`src/rtl/cpu_sequencer.sv`:
```
// Multi-cycle control sequencer for the 8-bit CPU: steps each instruction through
// fetch/decode/execute/mem/writeback and drives the PC, register-file and memory strobes.
module cpu_sequencer (
    input  logic        clkDiv,
    input  logic        reset,
    input  logic        run,
    input  logic        step,
    input  logic [7:0]  instr,
    output logic [7:0]  ir,
    output logic        pc_en,
    output logic        branch,
    output logic [7:0]  bdata,
    output logic        reg_write,
    output logic        mem_read,
    output logic        mem_write,
    output logic        alu_src,
    output logic [2:0]  state,
    output logic        halted,
    output logic [15:0] retired
);

    typedef enum logic [2:0] {
        IDLE   = 3'd0,
        FETCH  = 3'd1,
        DECODE = 3'd2,
        EXEC   = 3'd3,
        MEM    = 3'd4,
        WB     = 3'd5,
        HALT   = 3'd6
    } state_t;

    typedef enum logic [1:0] {
        OP_ADD = 2'b00,
        OP_LW  = 2'b01,
        OP_SW  = 2'b10,
        OP_J   = 2'b11
    } opcode_t;

    // A jump with offset -1 targets itself; it parks the machine instead of spinning.
    localparam logic [7:0] JUMP_SELF = 8'hFF;

    state_t  cur_state;
    state_t  next_state;
    logic    step_mode;
    logic    step_mode_next;
    logic    ir_load;
    logic    complete;
    logic    retire;
    opcode_t op;
    logic    mem_op;

    assign op     = opcode_t'(ir[7:6]);
    assign mem_op = (op == OP_LW) || (op == OP_SW);
    assign state  = cur_state;

    // NOTE: every register here changes with non-blocking assignments so all of them
    // sample the same pre-edge values; blocking writes would make the order of lines matter.
    always_ff @(posedge clkDiv or posedge reset) begin
        if (reset) begin
            cur_state <= IDLE;
            step_mode <= 1'b0;
            ir        <= 8'h00;
            retired   <= 16'h0000;
        end else begin
            cur_state <= next_state;
            step_mode <= step_mode_next;
            if (ir_load) begin
                ir <= instr;
            end
            if (retire) begin
                retired <= retired + 16'd1;
            end
        end
    end

    // NOTE: every signal written below gets a default first, so no path through the
    // case statement can leave one unassigned and infer a latch.
    always_comb begin
        next_state     = cur_state;
        step_mode_next = step_mode;
        ir_load        = 1'b0;
        complete       = 1'b0;
        retire         = 1'b0;
        pc_en          = 1'b0;
        branch         = 1'b0;
        bdata          = 8'h00;
        reg_write      = 1'b0;
        mem_read       = 1'b0;
        mem_write      = 1'b0;
        alu_src        = 1'b0;
        halted         = 1'b0;

        case (cur_state)
            IDLE: begin
                if (run) begin
                    next_state = FETCH;
                end else if (step) begin
                    next_state     = FETCH;
                    step_mode_next = 1'b1;
                end
            end
            FETCH: begin
                ir_load    = 1'b1;
                next_state = DECODE;
            end
            DECODE: begin
                alu_src    = mem_op;
                next_state = EXEC;
            end
            EXEC: begin
                alu_src = mem_op;
                case (op)
                    OP_ADD: next_state = WB;
                    OP_LW,
                    OP_SW:  next_state = MEM;
                    default: begin
                        if (ir == JUMP_SELF) begin
                            next_state = HALT;
                            retire     = 1'b1;
                        end else begin
                            pc_en    = 1'b1;
                            branch   = 1'b1;
                            bdata    = {{2{ir[5]}}, ir[5:0]};
                            complete = 1'b1;
                        end
                    end
                endcase
            end
            MEM: begin
                alu_src = mem_op;
                if (op == OP_LW) begin
                    mem_read   = 1'b1;
                    next_state = WB;
                end else begin
                    mem_write = 1'b1;
                    pc_en     = 1'b1;
                    complete  = 1'b1;
                end
            end
            WB: begin
                alu_src   = mem_op;
                reg_write = 1'b1;
                pc_en     = 1'b1;
                complete  = 1'b1;
            end
            HALT: begin
                halted = 1'b1;
            end
            default: begin
                next_state = IDLE;
            end
        endcase

        // A finished instruction either chains into the next fetch or parks in IDLE.
        if (complete) begin
            retire = 1'b1;
            if (run && !step_mode) begin
                next_state = FETCH;
            end else begin
                next_state     = IDLE;
                step_mode_next = 1'b0;
            end
        end
    end

endmodule
```
`config.mk`:
```
export PLATFORM = asap7
export DESIGN_NAME = cpu_sequencer
export DESIGN_NICKNAME = d
export VERILOG_FILES = /design/src/rtl/cpu_sequencer.sv
export SDC_FILE = /design/constraint.sdc
export NUM_CORES = 1
export LEC_CHECK = 0
export BUFFER_PORTS_ARGS = -buffer_cell BUFx4_ASAP7_75t_R
export CAP_MARGIN = 10
export CORE_AREA = 3 3 8.5 12.8
export CORNER = TC
export DETAILED_ROUTE_END_ITERATION = 8
export DIE_AREA = 0 0 11.5 15.8
export GPL_TIMING_DRIVEN = 0
export PLACE_DENSITY = 0.73
export SYNTH_ARGS = -nofsm -noshare
export SYNTH_HDL_FRONTEND = slang
export SYNTH_SLANG_ARGS = --single-unit
```
`constraint.sdc`:
```
# times in ps, capacitances in fF
create_clock -name clkDiv -period 275 [get_ports clkDiv]
set_input_delay 27.5 -clock clkDiv [delete_from_list [all_inputs] [get_ports clkDiv]]
set_output_delay 27.5 -clock clkDiv [all_outputs]
set_load 1 [all_outputs]
```
Word level (Yosys, flattened, before mapping)
Index checks and enable logic that the tools add are counted.

Bits in registers: 28. Output and inout port bits: 42. Input port bits: 12. Word-level logic and storage cells: 60.

Reduce and logical (&&, ||, !) cells: 10. Add/sub/neg operators: 1. Multiplexer cells: 32. Eq/ne operators: 13.

Operators with widths (count): 8-bit two-way mux (3); 1-bit two-way mux (21); 3-bit case mux with 6 select lines (1); 16-bit by 1-bit adder with 16-bit output (second input constant) (1); 3-bit two-way mux (5); 3-bit == test (second input constant) (3); 8-bit == test (second input constant) (1); 3-bit by 2-bit == test with 1-bit output (second input constant) (2); 3-bit case mux with 2 select lines (1); 5-bit inequality test (second input constant) (1); 4-bit inequality test (second input constant) (1); 4-bit AND reduction (1); 2-bit OR reduction (2); 4-bit OR reduction (1); 3-bit by 1-bit == test with 1-bit output (second input constant) (1); 3-bit logical NOT (1); 3-bit inequality test (second input constant) (1); 1-bit case mux with 3 select lines (1); 3-bit OR reduction (1); 2-bit by 1-bit == test with 1-bit output (second input constant) (1); 2-bit == test (second input constant) (1); 2-bit logical NOT (1); 2-bit by 1-bit inequality test with 1-bit output (second input constant) (1); 1-bit logical AND (1); other kinds (2) (2).

Depth between registers and ports, before layout
Gate-level depths: netlist (run 1).

Depth after elaboration: 6. Depth in mapped cells: 8. Depth with buffers taken out: 5.

Worst setup path before layout (run 1)
Ideal clock, no wire load.

Path type: reg-to-reg. Start: register retired[1]. End: register retired[15]. Data required time: 250.4 ps. Period minus slack after synthesis: 299.9 ps. Cell stages (with the launch flop): 6. Setup time: 24.6 ps. Path buffers: 0. Path slack: -24.9 ps. Arrival: 275.2 ps. Cells stage by stage: DFFASRHQNx1 -> OR4x1 -> OR3x2 -> OR5x1 -> OR4x1 -> XNOR2x1.

Word-level cells in the longest chain between the ends: 1.

Ends and longest elaborated chain: start, declared (RTL line 19) `output logic [15:0] retired`; start signal, assigned (RTL line 71) `retired <= retired + 16'd1;`; 16-bit by 1-bit adder with 16-bit output (RTL line 71).

No other way between the ends. A chain may end at the register's enable or synchronous reset.

Worst setup path after layout (run 1)
Start: register ir[5]. End: output bdata[6].

Word-level cells in the longest chain between the ends: 4.

Ends and longest elaborated chain: start, declared (RTL line 9) `output logic [7:0] ir,`; start signal, assigned (RTL line 68) `ir <= instr;`; 8-bit == test (RTL line 117) `if (ir == JUMP_SELF) begin`; 8-bit two-way mux * (RTL line 117); 8-bit two-way mux * (RTL line 112) `case (op)`; 8-bit two-way mux * (RTL line 93) `case (cur_state)`; end, declared (RTL line 12) `output logic [7:0] bdata,`.

Every way passes the cells marked *; elsewhere a longest branch is shown, timed or not.

==> results.tsv, run 1 <==
stage	metric	value	unit
run_status	status	finished, violations left	
run_status	failing checks	setup timing	
floorplan	initial core utilization	44.4	%
critical_path	Reg2Reg Depth	8	
timing	Setup-failing EPs final	20	
placed_design	pre-CTS setup slack	-37.0	ps
clocking	CTS Buf Count	3	
worst_hold_path	hold path cells	3	
yosys	Synth cell types	29	
grt	All-Layer GR Usage	4.10	%
clocking	clk buf depth	2	
worst_hold_path	Worst Hold Launch	instr[5]	
finish	most frequent cells in the layout	43 x BUFx4, 28 x DFFASRHQNx1, 28 x TIEHIx1	
finish	proportion of layout cells with a drive suffix above 1	51.6	%
grt	largest net degree at the start of global routing	29	
finish	Layout area overhead	57.8	%
critical_path	Critical Path Start Type	flip-flop	
drt	post-route ant nets	0	
yosys	sequential fraction of the synthesis area	46.4	%
grt	M2 global-route usage	6.96	%
critical_path	critical path startpoint	ir[5]	
pwr	logic gate share of total power	69.0	%
critical_path	Setup CP Type	reg2out	
floorplan	Die W	11.5	um
placed_design	routability cong.	0.497	
timing	Final period util	109	%
clocking	worst-skew pair later-pin latency	51	ps
critical_path	CP Cell Sequence	OR4x1 > OR3x2 > AND3x4 > BUFx6f > BUFx6f	
floorplan	Core ar.	51.5	um^2
critical_path	reg2reg start	state[0]	
finish	ant diodes	0	
placed_design	Port Buffers	53	
critical_path	worst r2r dst	retired[9]	
grt	vias in the first global route	1906	
run	Max-Cap Viols	0	
yosys	Yosys warning total	1	
timing	Max Transition Viols Final	0	
placed_design	Post-DP HPWL	481	um
timing	Worst-Margin Slew	235	ps
grt	GR Layer Usage M3	8.99	%
pwr	overall power	0.719	mW
drt	First-pass DRT Iterations	3	
critical_path	CP Capture Type	output pin	
worst_hold_path	Hold WC Path Type	in2reg	
finish	commonest non-fill, non-tap cell in the layout	BUFx4	
critical_path	max incr delay on CP	70	ps
timing	Worst Clk Skew	5.68	ps
timing	setup ws final	-24.4	ps
critical_path	Required @ worst endpoint	248	ps
yosys	Post-Syn Area	22.9	um^2
floorplan	# rows	35	
drt	drt total wl	629	um
drt	Avg WL per Cell	1.78	um
critical_path	crit path DAT	272	ps
critical_path	Worst path top cell family by delay	simple AND/OR/NAND/NOR gates	
critical_path	Crit-path slowest cell	DFFASRHQNx1	
clocking	clock-pin slew on the worst setup and hold paths	44	ps
timing	worst slew margin relative to its limit	26.5	%
pwr	switching power	0.262	mW
pwr	switching share of power	36.4	%
clocking	root buffer cell	BUFx2	
pwr	Pint	0.457	mW
timing	min Tclk post-route	299	ps
critical_path	worst reg-to-reg setup slack	-18	ps
clocking	H-Tree Depth	1	
yosys	Synth Register Bits	28	
grt	M4 Usage GRT	1.62	%
pwr	worst vdd ir	9510	uV
timing	RSZ-0062 raised after global routing	true	
drt	DRC	0	
floorplan	num ports	54	
pwr	sequential share of power	24.7	%
pwr	Leak	33.2	nW
timing	Max Clock Freq	3.34	GHz
floorplan	die area	182	um^2
grt	layer with the highest usage	M3	
drt	Initial DRC Count	41	
clocking	CTS Sinks	28	
yosys	Cells after Synth	162	
floorplan	Die Y	15.8	um
pwr	clock share of power	6.2	%
finish	Layout Nets	297	
critical_path	CP bufs+invs	2	
yosys	syn avg cell area	0.141	um^2
drt	DR vias	1903	
grt	gr ovfl total	0	
grt	first-pass GRT wire length	958	um
timing	endpoints failing hold	0	
critical_path	most frequent CP cell	BUFx6f	
clocking	TritonCTS clock tree	done	
drt	routed vias/inst	5.39	
worst_hold_path	Hold Path End	ir[5]	
critical_path	crit-path max FO	4	
pwr	power per standard cell area	19900	nW/um^2
==> cells by family after synthesis <==
| kind of cell | share of synthesized area, % |
|---|---|
| XOR/XNOR | 9.87 |
| other | 0.191 |
| buffers and inverters | 9.94 |
| AND/OR/NAND/NOR | 22.4 |
| AO/OA/AOI/OAI | 11.3 |
| flip-flops | 46.4 |
==> what timing repair did <==
item,4_1_cts,5_1_grt
hold endpoints to repair,8,0
pin swaps,14,3
setup buffers,27,3
gates cloned,2,0
hold buffers,8,0
endpoints found under the setup margin,28,32
resized for setup,31,3
==> routing by layer <==
layer | vias to the layer above | routed length, um
M7 | - | 0
M4 | 30 | 58
M3 | 98 | 329
M5 | 0 | 47
M1 | 742 | -
M2 | 1033 | 193
M6 | 0 | 0
==> per-stage QoR <==
step                instances  utilization [%]  instance area [um^2]  TNS [ps]  hold WS (ps)
floorplan                 189                -                  24.1     -96.9          38.2
global placement          312             61.2                  31.5      -314          56.9
detailed placement        312             61.2                  31.5      -356          57.8
CTS                       350             69.5                  35.8      -335          13.4
global route              353             70.1                  36.1      -461          11.9
finish                    353             70.1                  36.1      -277          14.2
==> cells in the mapped netlist, drive strengths merged <==
| master | count | area share, % |
|---|---|---|
| OR3 | 11 | 4.3 |
| OAI21 | 3 | 1.5 |
| OR5 | 3 | 1.5 |
| AOI211 | 1 | 0.76 |
| OA211 | 1 | 0.51 |
| AND3 | 10 | 3.8 |
| AOI21 | 2 | 1.0 |
| AND5 | 2 | 1.0 |
| NAND2 | 12 | 4.6 |
| AO32 | 2 | 1.0 |
| OR4 | 9 | 4.0 |
| OA22 | 1 | 0.64 |
| OA21 | 11 | 4.9 |
| TIEHI | 1 | 0.19 |
| AND2 | 5 | 1.9 |
| OR2 | 1 | 0.38 |
| INV | 31 | 6.2 |
| DFFASRHQN | 28 | 46 |
| XNOR2 | 13 | 9.2 |
| XOR2 | 1 | 0.70 |
| BUF | 11 | 3.7 |
| AND4 | 1 | 0.45 |
| NOR2 | 1 | 0.38 |
| AOI221 | 1 | 0.89 |
==> flip-flops by register name (all words and copies together), names as in the netlist <==
| register | cells |
|---|---|
| retired | 16 |
| step_mode | 1 |
| ir | 8 |
| state | 3 |
==> power by group through the flow <==
stage | Clock (mW) | Combinational (mW) | Sequential, mW
5_1_grt | 0.0486 | 0.521 | 0.180
3_3_place_gp | 0 | 0.360 | 0.195
2_1_floorplan | 0 | 0.238 | 0.190
3_5_place_dp | 0 | 0.362 | 0.196
4_1_cts | 0.0460 | 0.488 | 0.178
6_report | 0.0448 | 0.496 | 0.178
==> area by class of cell <==
class / count / area (um^2)
buffer: 10 / 1.12
clock buffer: 3 / 0.219
fill: 281 / 15.4
inverter: 31 / 1.47
multi-input combinational: 91 / 10.1
sequential: 28 / 10.6
tap: 70 / 2.04
tie: 28 / 1.22
timing repair buffer: 92 / 9.27
==> worst reg2reg max path: stages (launching register included) <==
cell	delay [ps]
DFFASRHQNx1	68
BUFx6f	24
INVx5	7
AND4x1	35
BUFx6f	23
AOI21x1	21
BUFx6f	27
OR5x1	48
XNOR2x2	31
==> how the worst max path moves through the flow <==
stage / endpoint / cells past startpoint / slack [ps]
after floorplan: retired[15] / 5 / -21
after global placement: retired[7] / 7 / -35
after detailed placement: retired[2] / 7 / -37
after CTS: bdata[7] / 5 / -30
after global routing: bdata[6] / 7 / -32
final: bdata[6] / 5 / -24
Note: power is estimated with default switching activity, not from simulation.
==> run 2, diff against run 1 <==
--- a/config.mk
+++ b/config.mk
@@ -13,6 +13,7 @@
 export DIE_AREA = 0 0 11.5 15.8
 export GPL_TIMING_DRIVEN = 0
 export PLACE_DENSITY = 0.73
+export SKIP_LAST_GASP = 1
 export SYNTH_ARGS = -nofsm -noshare
 export SYNTH_HDL_FRONTEND = slang
 export SYNTH_SLANG_ARGS = --single-unit
==> run 2 against run 1 <==
Net effect: the run still ends with setup timing unresolved; sequential share of layout area about the same; via count up 0.21%; count of clock-buffer cells in the layout unchanged; maximum frequency about the same; first-iteration DRC count is 4.9% higher; sequential power barely moved; critical path depth unchanged; clock power is essentially flat; largest cell class unchanged.
==> results.tsv, run 2 (synthesis results as in run 1) <==
stage	metric	value	unit	change
drt	post-route ant nets	0		unchanged
placed_design	Placed Area	31.5	um^2	unchanged
pwr	switching share of power	36.4	%	about the same
finish	most frequent cells in the layout	43 x BUFx4, 28 x DFFASRHQNx1, 28 x TIEHIx1		
worst_hold_path	Hold WC Path Type	in2reg		
critical_path	CP Depth	5		unchanged
critical_path	crit path DAT	272	ps	about the same
critical_path	Worst path top cell family by delay	simple AND/OR/NAND/NOR gates		
placed_design	Post-DP HPWL	481	um	unchanged
pwr	Pint	0.456	mW	-0.16%
grt	first-pass GRT wire length	958	um	unchanged
grt	All-Layer GR Usage	4.10	%	unchanged
floorplan	die area	182	um^2	unchanged
clocking	clock-pin slew on the worst setup and hold paths	44	ps	about the same
drt	routed vias/inst	5.40		+0.21%
critical_path	CP Capture Type	output pin		
drt	M3 routed WL	329	um	unchanged
critical_path	Setup CP Type	reg2out		
finish	ant diodes	0		unchanged
timing	Worst-Margin Slew	235	ps	-0.390 ps
drt	WL M2	195	um	+1.0%
grt	largest net degree at the start of global routing	29		unchanged
timing	Max Transition Viols Final	0		unchanged
floorplan	num ports	54		unchanged
drt	DRC	0		unchanged
floorplan	Die Y	15.8	um	unchanged
finish	post-route cell area	36.1	um^2	about the same
worst_hold_path	hold path cells	3		unchanged
timing	total negative slack	-284	ps	-6.98 ps
timing	Setup-failing EPs final	20		unchanged
floorplan	Die W	11.5	um	unchanged
clocking	TritonCTS clock tree	done		
run_status	failing checks	setup timing		
grt	gr ovfl total	0		unchanged
clocking	root buffer cell	BUFx2		
pwr	clock share of power	6.3	%	about the same
pwr	sequential share of power	24.8	%	about the same
critical_path	Required @ worst endpoint	248	ps	about the same
drt	drt total wl	630	um	+0.16%
timing	worst slew margin relative to its limit	26.6	%	+0.12 points
drt	Avg WL per Cell	1.78	um	+0.16%
drt	Initial DRC Count	43		+4.9%
pwr	power per standard cell area	19900	nW/um^2	about the same
clocking	worst-skew pair later-pin latency	51	ps	about the same
critical_path	max incr delay on CP	70	ps	about the same
floorplan	Core ar.	51.5	um^2	unchanged
run	Max-Cap Viols	0		unchanged
pwr	worst vdd ir	9510	uV	about the same
finish	max FFs per register	16		unchanged
floorplan	# rows	35		unchanged
clocking	clk buf depth	2		unchanged
timing	Final period util	109	%	about the same
clocking	CTS Buf Count	3		unchanged
finish	Layout area overhead	57.6	%	about the same
pwr	switching power	0.261	mW	about the same
clocking	H-Tree Depth	1		unchanged
timing	endpoints failing hold	0		unchanged
grt	vias in the first global route	1907		+0.052%
pwr	Leak	33.0	nW	-0.36%
placed_design	Port Buffers	53		unchanged
drt	M4 WL post-DR	57	um	-1.7%
timing	Max Clock Freq	3.34	GHz	about the same
drt	DR vias	1907		+0.21%
finish	Reg with most FFs	retired		
drt	First-pass DRT Iterations	3		unchanged
finish	Layout Nets	297		unchanged
timing	setup ws final	-24.4	ps	+0.0176 ps
run_status	status	finished, violations left		
finish	proportion of layout cells with a drive suffix above 1	51.6	%	unchanged
critical_path	Crit-path slowest cell	DFFASRHQNx1		
placed_design	routability cong.	0.497		unchanged
finish	commonest non-fill, non-tap cell in the layout	BUFx4		
timing	RSZ-0062 raised after global routing	true		
pwr	logic gate share of total power	69.0	%	about the same
timing	min Tclk post-route	299	ps	-0.0176 ps
critical_path	most frequent CP cell	BUFx6f		
critical_path	crit-path max FO	4		unchanged
floorplan	initial core utilization	44.4	%	unchanged
critical_path	Critical Path Start Type	flip-flop		
critical_path	CP bufs+invs	2		unchanged
critical_path	Reg2Reg Depth	8		unchanged
critical_path	CP Cell Sequence	OR4x1 > OR3x2 > AND3x4 > BUFx6f > BUFx6f		
timing	Worst Clk Skew	5.59	ps	-0.0891 ps
finish	# fillers	281		unchanged
clocking	CTS Sinks	28		unchanged
run 2: changes by cell type in the layout (fill, tap and decap cells not counted):
cell | previous run | this run
BUFx4f | 7 | 8
BUFx6f | 14 | 13
run 2: metal layers:
metal	track usage, %	vias up	part of all wire, %
M3	9.02	96	52
M5	2.39	0	7.5
M1	-	742	-
M4	1.62	30	9.0
M2	6.92	1039	31
M6	0	0	0
M7	0	-	0
run 2: worst min-delay path, stage by stage:
cell and delay [ps]:
BUFx2 15, BUFx4 24, OA21x2 23
run 2: worst paths after layout:
path	start	end	slack [ps]
max reg2reg	state[0]	retired[9]	-19
max	ir[5]	bdata[6]	-24
min reg2reg	step_mode	step_mode	54
max in group asynchronous	reset	retired[15]	198
min	instr[5]	ir[5]	14
min in group asynchronous	reset	retired[2]	34
run 2: layout make-up:
class                      instances  area [um^2]  share of cell area (%)
sequential                        28         10.6                    29.4
tie                               28         1.22                    3.39
inverter                          31         1.47                    4.08
timing repair buffer              92         9.24                    25.6
multi-input combinational         91         10.1                    28.1
clock buffer                       3        0.219                   0.606
buffer                            10         1.12                    3.11
tap                               70         2.04                    5.66
run 2: power by group through the flow:
| stage | clock network [mW] | registers (mW) | logic [mW] |
|---|---|---|---|
| after global routing | 0.0486 | 0.180 | 0.520 |
| after floorplan | 0 | 0.190 | 0.238 |
| after CTS | 0.0460 | 0.178 | 0.487 |
| after global placement | 0 | 0.195 | 0.360 |
| final | 0.0449 | 0.178 | 0.495 |
| after detailed placement | 0 | 0.196 | 0.362 |
run 2: per-stage QoR:
step	hold slack, ps	std cells	worst slack, ps	utilization [%]	power, mW
2_1_floorplan	38.2	189	-21.4	-	0.429
3_3_place_gp	56.9	312	-35.2	61.2	0.555
3_5_place_dp	57.8	312	-37.0	61.2	0.557
4_1_cts	13.4	350	-30.2	69.4	0.712
5_1_grt	11.9	353	-32.3	70.0	0.749
6_report	14.2	353	-24.4	70.0	0.718
run 2: timing repair:
item / CTS / global route
endpoints found under the setup margin: 28 / 32
hold buffers: 8 / 0
gates cloned: 2 / 0
pin swaps: 14 / 3
setup buffers: 27 / 3
endpoints found under the hold margin: 8 / 0
gates resized for setup: 30 / 3
==> run 3, diff against run 2 <==
--- a/config.mk
+++ b/config.mk
@@ -7,10 +7,10 @@
 export LEC_CHECK = 0
 export BUFFER_PORTS_ARGS = -buffer_cell BUFx4_ASAP7_75t_R
 export CAP_MARGIN = 10
-export CORE_AREA = 3 3 8.5 12.8
+export CORE_AREA = 3 3 10.3 10.5
 export CORNER = TC
 export DETAILED_ROUTE_END_ITERATION = 8
-export DIE_AREA = 0 0 11.5 15.8
+export DIE_AREA = 0 0 13.3 13.5
 export GPL_TIMING_DRIVEN = 0
 export PLACE_DENSITY = 0.73
 export SKIP_LAST_GASP = 1
==> run 3 against run 2 <==
Net effect: the flow still finishes with violations (setup timing); flip-flop and latch count did not move; largest cell class unchanged; largest power group unchanged; via count fell by 0.42%; wire length fell by 3.0%; first-iteration DRC count rose by 14%.
==> results.tsv, run 3 (synthesis results as in run 1) <==
stage	metric	value	unit	change
run_status	status	finished, violations left		
run_status	failing checks	setup timing		
finish	most frequent cells in the layout	44 x BUFx4, 28 x DFFASRHQNx1, 28 x TIEHIx1		
pwr	sequential share of power	25.5	%	+0.7 points
timing	hold_ws	10.6	ps	-3.60 ps
critical_path	worst r2r dst	retired[11]		
placed_design	Port Buffers	53		unchanged
critical_path	max incr delay on CP	70	ps	about the same
drt	drt total wl	611	um	-3.0%
timing	Worst Clk Skew	6.10	ps	+0.505 ps
clocking	clock-pin slew on the worst setup and hold paths	49	ps	+5 ps
critical_path	worst reg-to-reg setup slack	-16	ps	+3 ps
critical_path	Critical Path Start Type	flip-flop		
pwr	switching power	0.264	mW	+0.89%
pwr	Leak	33.6	nW	+1.8%
finish	FF+latch area	10.6	um^2	unchanged
drt	DRC	0		unchanged
drt	DR vias	1899		-0.42%
timing	Worst-Margin Slew	240	ps	+5.42 ps
critical_path	crit path DAT	276	ps	+4 ps
timing	Max Clock Freq	3.30	GHz	-1.3%
drt	First-pass DRT Iterations	3		unchanged
grt	first-pass GRT wire length	945	um	-1.4%
finish	commonest non-fill, non-tap cell in the layout	BUFx4		
clocking	H-Tree Depth	1		unchanged
floorplan	Core ar.	50.8	um^2	-1.4%
clocking	worst-skew pair later-pin latency	53	ps	+2 ps
finish	proportion of layout cells with a drive suffix above 1	52.1	%	+0.52 points
floorplan	Die W	13.3	um	+16%
finish	area of the multi-input gates	10.1	um^2	unchanged
finish	Non-Filler Instances	336		-4.8%
drt	WL M2	229	um	+17%
placed_design	Post-DP HPWL	458	um	-4.8%
grt	All-Layer GR Usage	4.08	%	-0.025 points
critical_path	CP Depth	7		+2
drt	post-route ant nets	0		unchanged
timing	Max Transition Viols Final	0		unchanged
pwr	clock share of power	6.9	%	+0.6 points
critical_path	Required @ worst endpoint	248	ps	about the same
drt	Avg WL per Cell	1.82	um	+1.9%
finish	Layout Nets	297		unchanged
timing	Final period util	110	%	+1.5 points
pwr	worst vdd ir	4800	uV	-50%
pwr	power per standard cell area	20100	nW/um^2	+1.3%
drt	M4 WL post-DR	82	um	+44%
floorplan	Die Y	13.5	um	-15%
clocking	CTS Buf Count	3		unchanged
finish	Reg with most FFs	retired		
clocking	root buffer cell	BUFx2		
run	Max-Cap Viols	0		unchanged
clocking	CTS Sinks	28		unchanged
drt	routed vias/inst	5.65		+4.6%
pwr	logic gate share of total power	67.6	%	-1.4 points
timing	Setup-failing EPs final	25		+25%
critical_path	worst setup path endpoint	bdata[3]		
pwr	Pint	0.456	mW	about the same
timing	RSZ-0062 raised after global routing	true		
critical_path	Worst path top cell family by delay	buffers and inverters		
floorplan	initial core utilization	45.1	%	+0.65 points
pwr	switching share of power	36.6	%	+0.21 points
floorplan	die area	180	um^2	-1.2%
finish	Layout area overhead	56.2	%	
grt	vias in the first global route	1806		-5.3%
critical_path	reg2reg start	ir[7]		
drt	Initial DRC Count	49		+14%
placed_design	dpl cells	294		-5.8%
placed_design	routability cong.	0.545		+9.7%
floorplan	num ports	54		unchanged
timing	min Tclk post-route	303	ps	+4.01 ps
finish	ant diodes	0		unchanged
grt	gr ovfl total	0		unchanged
critical_path	CP Capture Type	output pin		
drt	M3 routed WL	258	um	-22%
critical_path	most frequent CP cell	BUFx6f		
clocking	clk buf depth	2		unchanged
worst_hold_path	Hold WC Path Type	in2reg		
critical_path	critical path startpoint	state[0]		
clocking	TritonCTS clock tree	done		
critical_path	Setup CP Type	reg2out		
timing	endpoints failing hold	0		unchanged
timing	setup ws final	-28.4	ps	-4.01 ps
floorplan	# rows	26		-26%
finish	post-route cell area	35.8	um^2	-0.93%
critical_path	Crit-path slowest cell	DFFASRHQNx1		
critical_path	CP bufs+invs	5		+3
finish	# fillers	273		-2.8%
critical_path	Reg2Reg Depth	7		-1
finish	max FFs per register	16		unchanged
grt	largest net degree at the start of global routing	29		unchanged
critical_path	CP Cell Sequence	BUFx6f > INVx5 > AND4x1 > BUFx6f > BUFx6f > AND3x1 > BUFx4f		
timing	worst slew margin relative to its limit	25.0	%	-1.7 points
critical_path	crit-path max FO	7		+3
placed_design	Placed Area	31.0	um^2	-1.7%
-- run 3: worst min path at each step --
stage / end / start / cells past startpoint / slack (ps)
after floorplan: ir[0] / instr[0] / 1 / 38
after global placement: step_mode / step_mode / 1 / 58
after detailed placement: step_mode / step_mode / 1 / 58
after CTS: ir[4] / instr[4] / 3 / 9
after global routing: ir[4] / instr[4] / 3 / 5
final: ir[4] / instr[4] / 3 / 11
-- run 3: layer usage --
layer / share of wire, % / vias up / GRT usage [%]
M1: - / 744 / -
M2: 37 / 1015 / 8.54
M3: 42 / 115 / 7.15
M4: 13 / 25 / 2.60
M5: 6.5 / 0 / 1.80
M6: 0 / 0 / 0
M7: 0 / - / 0
-- run 3: cell type report --
class                           instances  area share, %
Buffer                                 10           3.30
Clock buffer                            3          0.612
Clock inverter                          1          0.204
Inverter                               31           4.20
Multi-Input combinational cell         91           28.4
Sequential cell                        28           29.7
Tap cell                               52           4.24
Tie cell                               28           3.43
Timing Repair Buffer                   92           25.9
-- run 3: power groups by stage --
stage | sequential, mW | combinational, mW | clock (mW)
after floorplan | 0.190 | 0.238 | 0
after detailed placement | 0.195 | 0.361 | 0
after CTS | 0.184 | 0.460 | 0.0513
final | 0.184 | 0.487 | 0.0498
after global placement | 0.195 | 0.358 | 0
after global routing | 0.186 | 0.511 | 0.0545
-- run 3: what timing repair did --
item / CTS / global route
hold buffers: 8 / 0
setup buffers: 23 / 7
hold endpoints to repair: 8 / 0
gates cloned: 1 / 0
pin swaps: 16 / 12
setup endpoints to repair: 28 / 37
gates resized for setup: 30 / 5
-- run 3: worst register-to-register path, delay by kind of cell (launching register included) --
family,cells,stage delay [ps]
flip-flops,1,81
AND/OR/NAND/NOR,3,92
XOR/XNOR,1,30
buffers and inverters,2,52
AO/OA/AOI/OAI,1,22
-- run 3: stage by stage --
step	setup TNS [ps]	power [mW]	worst slack (ps)	utilization, %
final	-370	0.720	-28.4	70.4
after global routing	-597	0.752	-38.9	70.4
after global placement	-313	0.554	-34.9	61.0
after CTS	-397	0.696	-29.4	68.9
after detailed placement	-326	0.556	-36.1	61.0
after floorplan	-96.9	0.429	-21.4	-
